File: src/rtl/stl_pkg.sv
// Shared SerialTL packet-path definitions: packet width, source field geometry
// and the response-buffer state encoding.
package stl_pkg;

    localparam int unsigned PKT_W           = 128;
    localparam int unsigned SRC_W           = 8;
    localparam int unsigned SRC_LSB_DEFAULT = 24;
    localparam int unsigned CNT_W           = 4;
    localparam int unsigned STRAY_W         = 8;

    typedef logic [PKT_W-1:0] pkt_t;

    typedef enum logic {
        RSP_EMPTY = 1'b0,
        RSP_FULL  = 1'b1
    } rsp_state_e;

endpackage

File: src/rtl/stl_outstanding_ctr.sv
// Per-requester in-flight transaction counter with full/zero flags and a
// timeout flush that discards every outstanding transaction at once.
module stl_outstanding_ctr
    import stl_pkg::*;
#(
    parameter int unsigned MAX_OUTSTANDING = 4
) (
    input  logic             clk,
    input  logic             reset,
    input  logic             inc,
    input  logic             dec,
    input  logic             flush,
    output logic [CNT_W-1:0] count,
    output logic             full,
    output logic             zero
);

    logic dec_ok;

    // A delivery against an already-flushed counter must not wrap it
    assign dec_ok = dec && (count != '0);

    always_ff @(posedge clk) begin
        if (reset) begin
            count <= '0;
        end else if (flush) begin
            count <= '0;
        end else begin
            case ({inc, dec_ok})
                2'b10:   count <= count + CNT_W'(1);
                2'b01:   count <= count - CNT_W'(1);
                default: count <= count;
            endcase
        end
    end

    assign full = (count == CNT_W'(MAX_OUTSTANDING));
    assign zero = (count == '0);

endmodule

File: src/rtl/stl_txn_arbiter.sv
// Two-requester round-robin arbiter for the SerialTL packet path: tags request
// sources with the requester index, routes tagged responses back, flushes on timeout.
module stl_txn_arbiter
    import stl_pkg::*;
#(
    parameter int unsigned CLOCK_FREQ      = 100_000_000,
    parameter int unsigned SRC_LSB         = SRC_LSB_DEFAULT,
    parameter int unsigned MAX_OUTSTANDING = 4,
    parameter int unsigned TIMEOUT_CYCLES  = 1_000_000
) (
    input  logic               clk,
    input  logic               reset,
    input  logic               req0_valid,
    output logic               req0_ready,
    input  logic [PKT_W-1:0]   req0_data,
    input  logic               req1_valid,
    output logic               req1_ready,
    input  logic [PKT_W-1:0]   req1_data,
    output logic               rsp0_valid,
    input  logic               rsp0_ready,
    output logic [PKT_W-1:0]   rsp0_data,
    output logic               rsp1_valid,
    input  logic               rsp1_ready,
    output logic [PKT_W-1:0]   rsp1_data,
    output logic               pkt_valid,
    input  logic               pkt_ready,
    output logic [PKT_W-1:0]   pkt_data,
    input  logic               tl_rsp_valid,
    output logic               tl_rsp_ready,
    input  logic [PKT_W-1:0]   tl_rsp_data,
    input  logic               drain,
    output logic               idle,
    output logic               timeout_err,
    output logic [STRAY_W-1:0] stray_count
);

    localparam int unsigned TAG_BIT = SRC_LSB + SRC_W - 1;
    localparam int unsigned TO_W    = $clog2(TIMEOUT_CYCLES);

    if (MAX_OUTSTANDING == 0 || MAX_OUTSTANDING > 15 || TIMEOUT_CYCLES < 2 ||
        SRC_LSB + SRC_W > PKT_W || CLOCK_FREQ == 0) begin : g_bad_params
        $error("stl_txn_arbiter: parameter out of range");
    end

    logic [CNT_W-1:0] cnt0, cnt1;
    logic             full0, full1, zero0, zero1;
    logic             can_load, elig0, elig1, grant0, grant1, last_grant;
    logic             tl_hs, rsp_tag, rsp_stray, deliver0, deliver1;
    logic             to_clr, flush;
    logic [TO_W-1:0]  to_cnt;
    logic             rsp_dst;
    pkt_t             req_tagged, rsp_untagged, rsp_buf;
    rsp_state_e       rsp_state, rsp_state_nxt;

    stl_outstanding_ctr #(.MAX_OUTSTANDING(MAX_OUTSTANDING)) u_ctr0 (
        .clk(clk), .reset(reset), .inc(grant0), .dec(deliver0), .flush(flush),
        .count(cnt0), .full(full0), .zero(zero0)
    );

    stl_outstanding_ctr #(.MAX_OUTSTANDING(MAX_OUTSTANDING)) u_ctr1 (
        .clk(clk), .reset(reset), .inc(grant1), .dec(deliver1), .flush(flush),
        .count(cnt1), .full(full1), .zero(zero1)
    );

    // Round-robin grant; the buffer may reload in the cycle it is popped
    assign can_load   = !pkt_valid || pkt_ready;
    assign elig0      = !reset && req0_valid && !full0 && !drain && can_load;
    assign elig1      = !reset && req1_valid && !full1 && !drain && can_load;
    assign grant0     = elig0 && (!elig1 || last_grant);
    assign grant1     = elig1 && (!elig0 || !last_grant);
    assign req0_ready = grant0;
    assign req1_ready = grant1;

    always_comb begin
        req_tagged          = grant1 ? req1_data : req0_data;
        req_tagged[TAG_BIT] = grant1;
    end

    always_ff @(posedge clk) begin
        if (reset) begin
            pkt_valid  <= 1'b0;
            pkt_data   <= '0;
            last_grant <= 1'b1;
        end else if (grant0 || grant1) begin
            pkt_valid  <= 1'b1;
            pkt_data   <= req_tagged;
            last_grant <= grant1;
        end else if (pkt_ready) begin
            pkt_valid  <= 1'b0;
        end
    end

    // Response capture and routing by tag bit
    assign tl_rsp_ready = (rsp_state == RSP_EMPTY);
    assign tl_hs        = tl_rsp_valid && tl_rsp_ready;
    assign rsp_tag      = tl_rsp_data[TAG_BIT];
    assign rsp_stray    = rsp_tag ? zero1 : zero0;
    assign rsp0_valid   = (rsp_state == RSP_FULL) && !rsp_dst;
    assign rsp1_valid   = (rsp_state == RSP_FULL) && rsp_dst;
    assign rsp0_data    = rsp_buf;
    assign rsp1_data    = rsp_buf;
    assign deliver0     = rsp0_valid && rsp0_ready;
    assign deliver1     = rsp1_valid && rsp1_ready;

    always_comb begin
        rsp_untagged          = tl_rsp_data;
        rsp_untagged[TAG_BIT] = 1'b0;
    end

    always_ff @(posedge clk) begin
        if (reset) begin
            rsp_state <= RSP_EMPTY;
        end else begin
            rsp_state <= rsp_state_nxt;
        end
    end

    always_comb begin
        rsp_state_nxt = rsp_state;
        case (rsp_state)
            RSP_EMPTY: if (tl_rsp_valid && !rsp_stray) rsp_state_nxt = RSP_FULL;
            RSP_FULL:  if (deliver0 || deliver1) rsp_state_nxt = RSP_EMPTY;
            default:   rsp_state_nxt = RSP_EMPTY;
        endcase
    end

    always_ff @(posedge clk) begin
        if (reset) begin
            rsp_buf     <= '0;
            rsp_dst     <= 1'b0;
            stray_count <= '0;
        end else if (tl_hs) begin
            if (!rsp_stray) begin
                rsp_buf <= rsp_untagged;
                rsp_dst <= rsp_tag;
            end else if (stray_count != '1) begin
                stray_count <= stray_count + STRAY_W'(1);
            end
        end
    end

    // Timeout watchdog: runs only while something is outstanding and no response arrives
    assign to_clr = tl_hs || (zero0 && zero1);
    assign flush  = !to_clr && (to_cnt == TO_W'(TIMEOUT_CYCLES - 1));

    always_ff @(posedge clk) begin
        if (reset) begin
            to_cnt      <= '0;
            timeout_err <= 1'b0;
        end else if (to_clr || flush) begin
            to_cnt      <= '0;
            timeout_err <= timeout_err || flush;
        end else begin
            to_cnt      <= to_cnt + TO_W'(1);
        end
    end

    assign idle = zero0 && zero1 && !pkt_valid && (rsp_state == RSP_EMPTY);

endmodule
File: config.mk
export PLATFORM = ihp-sg13g2
export DESIGN_NAME = stl_txn_arbiter
export DESIGN_NICKNAME = d
export VERILOG_FILES = /design/src/rtl/stl_pkg.sv /design/src/rtl/stl_outstanding_ctr.sv /design/src/rtl/stl_txn_arbiter.sv
export SDC_FILE = /design/constraint.sdc
export NUM_CORES = 1
export LEC_CHECK = 0
export BUFFER_PORTS_ARGS = -buffer_cell sg13g2_buf_2
export CAP_MARGIN = 0
export CORE_MARGIN = 20
export CORE_UTILIZATION = 45
export DETAILED_ROUTE_END_ITERATION = 10
export HOLD_SLACK_MARGIN = 0.08
export PLACE_DENSITY = 0.77
export SLEW_MARGIN = 10
export SYNTH_ARGS = -nofsm -noshare
export SYNTH_HDL_FRONTEND = slang
export SYNTH_HIERARCHICAL = 1
export SYNTH_SLANG_ARGS = --single-unit
File: constraint.sdc
create_clock -name clk -period 2.4 [get_ports clk]
set_clock_uncertainty 0.05 [all_clocks]
set_input_delay 0 -clock clk [delete_from_list [all_inputs] [get_ports clk]]
set_output_delay 0 -clock clk [all_outputs]
set_load 0.05 [all_outputs]
==> results_dict.tcl, run 1 <==
set metrics [dict create \
    htreeDepth 3 \
    grt_pass1_wl_mm 157 \
    layout-drive-gt1-share 0.269 \
    cap_violations 0 \
    seq_area_frac_synth 0.531 \
    drcViolationCount 0 \
    cellLeakagePower_nw 1410 \
    wire_per_inst_um 35.0 \
    num_rows 64 \
    slew_headroom 0.806 \
    final.period_utilization 0.940 \
    synth_top_area_share 0.531 \
    postSynthCellCount 1712 \
    clock_latency_ns 0.30 \
    tap-cell-count 0 \
    ioPinCount 793 \
    worstPathRequired_ns 2.53 \
    dr_total_vias 19800 \
    cts_inserted_buffers 46 \
    rsz0062_at_grt "false" \
    drv_fanout 0 \
    hold_viol_final 0 \
    hold_start "reset" \
    diodes 0 \
    antenna_left 0 \
    avgSynthCellArea_um2 15.9 \
    tightest_slew_ns 0.485 \
    final_nets 3606 \
    grt_pass1_vias 19000 \
    ys_types 34 \
    tns_ns 0 \
    synthTopCellsByArea "dfrbpq_1 53%, a21oi_1 8.8%, nand2_1 7.1%" \
    cts_tree "done" \
    ys_ff_latch 296 \
    hp-class "input pin to flip-flop" \
    place_ws_ns 0.203 \
    grt_usage 0.170 \
    crit_start "u_ctr0/count[0]" \
    routed_wl_mm 112 \
    gp_congestion 0.673 \
    die_area_um2 82000 \
    startpoint_type "flip-flop" \
    setup_ws_ns 0.144 \
    clock_path_buffers 3 \
    most-common-layout-cells "802 x buf_2, 394 x dlygate4sd3_1, 296 x dfrbpq_1, 296 x tiehi, 267 x nand2_1" \
    cts.clk_slew.worst_paths_ns 0.03 \
    ys.flop_type "dfrbpq_1" \
    r2r-start "u_ctr0/count[0]" \
    syn-cell-area_um2 27300 \
    end_kind "flip-flop" \
    arrival_ns 2.38 \
    setup_viol 0 \
    drt_iter0_markers 2020 \
    grt_overflow 0 \
    initial_core_util 0.459 \
    core_um2 59500 \
    path_max_fanout 8 \
    antenna_found_initial 0 \
    via_per_inst 6.16 \
    post-route-util 0.749 \
    fmax_ghz 0.443 \
    synth_top_area_cell "dfrbpq_1" \
    die_width_um 286 \
    ir_worst_vdd_uv 12700 \
    die_h_um 286 \
    grt_max_degree 9 \
    numClockSinks 296 \
    power_per_cell_area_nw_per_um2 306 \
    post-route-min-period_ns 2.26 \
    outcome "completed" \
    dpl.hpwl_mm 74.4 \
    cts_root_buf "buf_8" \
    final_common_cell "buf_2" \
    port_buffers 788 \
    dr.pass1.iters 4 \
    finalMaxSlewViolations 0 \
    ys_warn_count 5 \
    worst-setup-path-type "flip-flop to flip-flop" \
    syn2layout_area_growth_pct 63.2 \
]
## logic make-up after synthesis
| group | Yosys count | synth area share |
|---|---|---|
| simple gates | 536 | 0.165 |
| buf+inv | 297 | 0.0926 |
| compound gates | 552 | 0.194 |
| other cells | 4 | 0.00106 |
| xor+xnor | 19 | 0.0101 |
| mux | 8 | 0.00532 |
| flops | 296 | 0.531 |
## power by group
group | switching [W] | total, W | internal [W]
combinational | 0.00137 | 0.00234 | 0.000962
clock | 0.00149 | 0.00417 | 0.00269
sequential | 0.000137 | 0.00713 | 0.00699
total | 0.00300 | 0.0136 | 0.0106
## worst paths after layout
path | to | slack [ns] | depth (start not counted)
hold reg to reg | rsp0_data[55] | 0.26 | 2
hold / removal | rsp_dst | 0.20 | 3
setup / recovery | pkt_data[69] | 0.14 | 11
setup reg to reg | pkt_data[69] | 0.14 | 11
## state kept, by name (all words and copies together), names as in the netlist
register / cells
to_cnt: 20
u_ctr0/count: 4
rsp_state: 1
u_ctr1/count: 4
rsp_dst: 1
stray_count: 8
last_grant: 1
rsp0_data: 127
pkt_valid: 1
timeout_err: 1
pkt_data: 128
## worst max-delay path, stage by stage, from the launching register on
cell	delay [ns]
dfrbpq_1	0.23
nor4_2	0.20
nand3b_1	0.13
buf_4	0.14
buf_1	0.15
buf_1	0.18
buf_2	0.16
buf_1	0.16
and2_1	0.12
a22oi_1	0.08
dlygate4sd3_1	0.43
a21oi_1	0.09
## per-layer routing
metal | GRT usage | vias to the layer above | wire (µm)
Metal2 | 0.415 | 9558 | 51200
Metal5 | 0.000928 | - | 397
Metal4 | 0.0263 | 39 | 11200
Metal1 | - | 8719 | -
Metal3 | 0.257 | 1495 | 49500
## area by class of cell
type                       instances  area (µm²)
inverter                          22         120
fill                            2151       14900
multi-input combinational       1115       10300
sequential                       296       14500
clock buffer                      49        2030
tie                              298        2160
timing repair buffer            1434       15500
## metrics by stage
stage	instances	hold slack [ns]	power, W	area, µm²
after detailed placement	2766	0.124	0.00890	36000
after floorplan	2006	0.0558	0.00823	29400
after global routing	3214	0.168	0.0139	44600
final	3214	0.195	0.0136	44600
after CTS	3208	0.100	0.0135	44500
after global placement	2760	0.122	0.00886	36000
## Yosys cell counts, types with 5 or more instances
cell type	number
nor2_1	26
buf_2	55
a21o_1	5
nor4_1	12
mux2_1	8
nor3_1	21
o21ai_1	144
xnor2_1	15
nor2b_1	12
buf_1	187
a22oi_1	129
buf_4	25
dfrbpq_1	296
nand4_1	8
a21oi_1	265
nand2_1	267
or3_1	6
nand3_1	12
or2_1	6
and4_1	5
and2_1	131
inv_1	22
buf_8	8
and3_1	8
nand2b_1	13
a221oi_1	9
## what timing repair did
item                                    CTS  global route
hold buffers                            393             1
endpoints found under the setup margin    0            90
resized for setup                         0             3
setup buffers                             0             5
hold endpoints to repair                267             1
(Power assumes the default switching activity.)
==> run 2, diff against run 1 <==
--- a/config.mk
+++ b/config.mk
@@ -8,10 +8,9 @@
 export BUFFER_PORTS_ARGS = -buffer_cell sg13g2_buf_2
 export CAP_MARGIN = 0
 export CORE_MARGIN = 20
-export CORE_UTILIZATION = 45
+export CORE_UTILIZATION = 23
 export DETAILED_ROUTE_END_ITERATION = 10
 export HOLD_SLACK_MARGIN = 0.08
-export PLACE_DENSITY = 0.77
 export SLEW_MARGIN = 10
 export SYNTH_ARGS = -nofsm -noshare
 export SYNTH_HDL_FRONTEND = slang
==> results_dict.tcl, run 2 (synthesis results as in run 1) <==
set metrics [dict create \
    max_stage_delay_ns 0.39 \
    clock_latency_ns 0.28 \
    htreeDepth 3 \
    cp_cell_sequence "nor4_2 -> nand3b_1 -> nand4_1 -> buf_4 -> buf_1 -> buf_1 -> buf_1 -> a22oi_1 -> a21oi_1 -> dlygate4sd3_1" \
    internal_power_w 0.0109 \
    clkPwrFrac 0.327 \
    regMostFlops "pkt_data" \
    nFillCells 7228 \
    setup_ws_ns 0.176 \
    die_area_um2 148000 \
    cts_tree "done" \
    grt_pass1_wl_mm 141 \
    antenna_found_initial 0 \
    die_h_um 385 \
    hold_viol_final 0 \
    p_sw_frac 0.213 \
    cts_root_buf "buf_16" \
    port_buffers 788 \
    holdPathStages 6 \
    clock_path_buffers 3 \
    ir_worst_vdd_uv 25600 \
    worst-setup-path-type "flip-flop to flip-flop" \
    die_width_um 385 \
    core_um2 117000 \
    diodes 0 \
    cts.clk_slew.worst_paths_ns 0.03 \
    syn2layout_area_growth_pct 62.8 \
    cp_num_buf_inv 5 \
    dr.pass1.iters 5 \
    grt_usage 0.0842 \
    tns_ns 0 \
    final_common_cell "buf_2" \
    largest_reg_flops 128 \
    numClockSinks 296 \
    place_inst 2739 \
    wl_metal2_mm 50.3 \
    arrival_ns 2.33 \
    setup_viol 0 \
    gp_congestion 0.690 \
    wl_metal4_mm 4.80 \
    num_rows 90 \
    place_ws_ns 0.385 \
    power_frac_seq 0.513 \
    final_cells 3178 \
    most-common-layout-cells "798 x buf_2, 388 x dlygate4sd3_1, 296 x dfrbpq_1, 296 x tiehi, 267 x nand2_1" \
    p_comb_frac 0.160 \
    crit_slowest_cell "dlygate4sd3_1" \
    whs_endpoint "u_ctr0/count[0]" \
    wire_per_inst_um 31.6 \
    routed_wl_mm 100 \
    grt_overflow 0 \
    wl_metal3_mm 45.3 \
    rr_endpoint "pkt_data[43]" \
    r2r_cells 10 \
    cp_common_cell "buf_1" \
    r2r-start "u_ctr0/count[0]" \
    rsz0062_at_grt "false" \
    path_max_fanout 8 \
    cap_violations 0 \
    cellLeakagePower_nw 4910 \
    worstPathRequired_ns 2.50 \
    via_per_inst 5.37 \
    top_layer "Metal5" \
    postLayoutCellArea_um2 44400 \
    drt_iter0_markers 1201 \
    dr_total_vias 17100 \
    outcome "completed" \
    tightest_slew_ns 0.522 \
    startpoint_type "flip-flop" \
    dpl.hpwl_mm 79.0 \
    initial_core_util 0.233 \
    grt_max_degree 9 \
    power_per_cell_area_nw_per_um2 312 \
    total_switching_power_w 0.00295 \
    critPathTopFamily "buffers and inverters" \
    drcViolationCount 0 \
    regArea_um2 14500 \
    rrSetupSlack_ns 0.18 \
    final.period_utilization 0.926 \
    cts_inserted_buffers 46 \
    ioPinCount 793 \
    grt_pass1_vias 17300 \
    multi_input_area_um2 10300 \
    finalMaxSlewViolations 0 \
    slew_headroom 0.792 \
    tap-cell-count 0 \
    timing.hold.ws_ns 0.118 \
    hp-class "input pin to flip-flop" \
    hold_start "req0_valid" \
    end_kind "flip-flop" \
    antenna_left 0 \
    layout-drive-gt1-share 0.271 \
    post-route-min-period_ns 2.22 \
    final_nets 3570 \
    fmax_ghz 0.450 \
    drv_fanout 0 \
    placed_area_um2 35800 \
]
run 2: how the worst max path moves through the flow:
stage	startpoint	endpoint	slack, ns	depth (start not counted)
after CTS	u_ctr1/count[0]	pkt_data[45]	0.02	9
after global routing	u_ctr0/count[0]	pkt_data[43]	0.03	10
final	u_ctr0/count[0]	pkt_data[43]	0.18	10
after global placement	u_ctr1/count[0]	pkt_data[43]	0.41	8
after floorplan	u_ctr1/count[0]	u_ctr0/count[1]	0.05	9
after detailed placement	u_ctr1/count[0]	pkt_data[43]	0.39	8
run 2: per-layer routing:
metal | track usage | up-vias
Metal5 | 0 | -
Metal4 | 0.00643 | 13
Metal3 | 0.136 | 552
Metal2 | 0.201 | 7854
Metal1 | - | 8640
run 2: what timing repair did:
item | 4_1_cts | 5_1_grt
endpoints found under the setup margin | 0 | 51
hold buffers | 388 | 0
setup buffers | 0 | 2
hold endpoints to repair | 263 | 0
gates resized for setup | 0 | 5
run 2: final cells by class:
type | count | area share
inverter | 22 | 0.00269
tie | 298 | 0.0487
sequential | 296 | 0.326
timing repair buffer | 1398 | 0.341
multi-input combinational | 1115 | 0.231
clock buffer | 49 | 0.0500
run 2: power groups by stage:
| stage | combinational, W | clock [W] | sequential, W |
|---|---|---|---|
| floorplan | 0.000734 | 0 | 0.00750 |
| global placement | 0.00173 | 0 | 0.00716 |
| detailed placement | 0.00174 | 0 | 0.00716 |
| CTS | 0.00219 | 0.00460 | 0.00711 |
| global route | 0.00235 | 0.00479 | 0.00713 |
| finish | 0.00222 | 0.00454 | 0.00711 |
run 2: tightest hold or removal path, stage by stage:
cell and delay (ns):
buf_2 0.08, nand2b_1 0.05, nor4_1 0.08, xor2_1 0.08, xnor2_1 0.08, nor2_1 0.03
run 2: per-stage QoR:
stage	utilization	total power (W)
2_1_floorplan	-	0.00823
3_3_place_gp	0.306	0.00889
3_5_place_dp	0.306	0.00890
4_1_cts	0.379	0.0139
5_1_grt	0.380	0.0143
6_report	0.380	0.0139
==> run 3, diff against run 2 <==
--- a/config.mk
+++ b/config.mk
@@ -7,10 +7,10 @@
 export LEC_CHECK = 0
 export BUFFER_PORTS_ARGS = -buffer_cell sg13g2_buf_2
 export CAP_MARGIN = 0
-export CORE_MARGIN = 20
-export CORE_UTILIZATION = 23
+export CORE_UTILIZATION = 40
 export DETAILED_ROUTE_END_ITERATION = 10
 export HOLD_SLACK_MARGIN = 0.08
+export PLACE_DENSITY = 0.7
 export SLEW_MARGIN = 10
 export SYNTH_ARGS = -nofsm -noshare
 export SYNTH_HDL_FRONTEND = slang
==> results_dict.tcl, run 3 (synthesis results as in run 1) <==
set metrics [dict create \
    antenna_found_initial 0 \
    critPathTopFamily "buffers and inverters" \
    startpoint_type "flip-flop" \
    regMostFlops "pkt_data" \
    hold_start "tl_rsp_valid" \
    dr_total_vias 18300 \
    worstPathRequired_ns 2.53 \
    arrival_ns 2.43 \
    crit_slowest_cell "dlygate4sd3_1" \
    cp_cell_sequence "nor4_1 -> nand2b_1 -> nor3_2 -> buf_1 -> buf_1 -> a22oi_1 -> dlygate4sd3_1 -> a21oi_1" \
    numClockSinks 296 \
    r2r-start "u_ctr1/count[0]" \
    die_area_um2 87800 \
    hold_viol_final 0 \
    clock_path_buffers 3 \
    finalMaxSlewViolations 0 \
    cts_root_buf "buf_8" \
    rrSetupSlack_ns 0.09 \
    initial_core_util 0.408 \
    cts.clk_slew.worst_paths_ns 0.03 \
    gp_congestion 0.686 \
    path_max_fanout 8 \
    grt_pass1_vias 18000 \
    grt_pass1_wl_mm 144 \
    worst-setup-path-type "flip-flop to flip-flop" \
    htreeDepth 3 \
    cp_common_cell "buf_1" \
    layout-drive-gt1-share 0.268 \
    drt_iter0_markers 1495 \
    final_nets 3571 \
    final_common_cell "buf_2" \
    die_width_um 296 \
    rr_endpoint "pkt_data[17]" \
    crit_start "u_ctr1/count[0]" \
    grt_usage 0.142 \
    post-route-util 0.661 \
    max_stage_delay_ns 0.47 \
    outcome "completed" \
    postLayoutCellArea_um2 44300 \
    clock_latency_ns 0.31 \
    tightest_slew_ns 0.539 \
    holdPathStages 4 \
    die_h_um 296 \
    hp-class "input pin to flip-flop" \
    wire_per_inst_um 31.2 \
    cellLeakagePower_nw 1850 \
    dr.pass1.iters 5 \
    drcViolationCount 0 \
    p_total_w 0.0135 \
    power_per_cell_area_nw_per_um2 305 \
    diodes 0 \
    port_buffers 788 \
    cap_violations 0 \
    final.period_utilization 0.961 \
    cts_inserted_buffers 46 \
    antenna_left 0 \
    drv_fanout 0 \
    core_um2 67000 \
    setup_viol 0 \
    post-route-min-period_ns 2.31 \
    cts_tree "done" \
    ioPinCount 793 \
    syn2layout_area_growth_pct 62.1 \
    slew_headroom 0.785 \
    end_kind "flip-flop" \
    tap-cell-count 0 \
    num_rows 68 \
    via_per_inst 5.77 \
    r2r_cells 8 \
    most-common-layout-cells "796 x buf_2, 395 x dlygate4sd3_1, 296 x dfrbpq_1, 296 x tiehi, 267 x nand2_1" \
    placed_area_um2 35700 \
    whs_endpoint "timeout_err" \
    ir_worst_vdd_uv 10500 \
    grt_max_degree 9 \
    dpl.hpwl_mm 70.2 \
    cp_num_buf_inv 3 \
    routed_wl_mm 99.1 \
    grt_overflow 0 \
    fmax_ghz 0.434 \
    largest_reg_flops 128 \
]
[run 3: cell types whose count changed in the layout (fill, tap and decap cells not counted), moves of 2 or more]
| cell | change |
|---|---|
| buf_4 | -3 |
| buf_2 | -2 |
| buf_8 | +8 |
| dlygate4sd3_1 | +7 |
| buf_16 | -9 |
[run 3: worst max-delay path by stage]
| stage | slack [ns] | endpoint | cells past startpoint |
|---|---|---|---|
| floorplan | 0.05 | u_ctr0/count[1] | 9 |
| CTS | 0.01 | pkt_data[29] | 9 |
| finish | 0.09 | pkt_data[17] | 8 |
| global route | -0.005 | pkt_data[22] | 11 |
| global placement | 0.38 | pkt_data[88] | 8 |
| detailed placement | 0.33 | pkt_data[79] | 8 |
[run 3: metal layers]
layer / GRT usage / vias to the layer above / part of all wire / wire length (µm)
Metal1: - / 8648 / - / -
Metal2: 0.334 / 8683 / 0.47 / 46300
Metal3: 0.227 / 973 / 0.46 / 45100
Metal4: 0.0183 / 34 / 0.075 / 7410
Metal5: 0 / - / 0.0021 / 208
[run 3: repair_timing]
action                                  4_1_cts  5_1_grt
setup buffers                                 0        3
hold buffers                                395        0
endpoints found under the hold margin       262        0
endpoints found under the setup margin        0       67
resized for setup                             0        5
[run 3: layout make-up]
| cell class | instances | area, µm² |
|---|---|---|
| inverters | 22 | 120 |
| fillers | 2970 | 22700 |
| multi-input cells | 1115 | 10300 |
| flip-flops and latches | 296 | 14500 |
| repair buffers | 1399 | 15200 |
| clock buffers | 49 | 2030 |
| tie cells | 298 | 2160 |
[run 3: worst register-to-register path: stages (launching register included)]
cell and delay (ns):
dfrbpq_1 0.23, nor4_1 0.10, nand2b_1 0.14, nor3_2 0.41
buf_1 0.28, buf_1 0.22, a22oi_1 0.20, dlygate4sd3_1 0.47
a21oi_1 0.08
[run 3: where the power goes]
| part | internal, W | switching [W] |
|---|---|---|
| combinational | 0.000933 | 0.00130 |
| clock | 0.00269 | 0.00145 |
| sequential | 0.00699 | 0.000121 |
| total | 0.0106 | 0.00287 |
[run 3: stage by stage]
| stage | hold slack (ns) | setup TNS [ns] | setup slack [ns] | std cells |
|---|---|---|---|---|
| finish | 0.134 | 0 | 0.0945 | 3179 |
| detailed placement | 0.124 | 0 | 0.328 | 2732 |
| floorplan | 0.0558 | 0 | 0.0548 | 2006 |
| global placement | 0.122 | 0 | 0.376 | 2732 |
| CTS | 0.0989 | 0 | 0.0128 | 3176 |
| global route | 0.121 | -0.00546 | -0.00546 | 3179 |
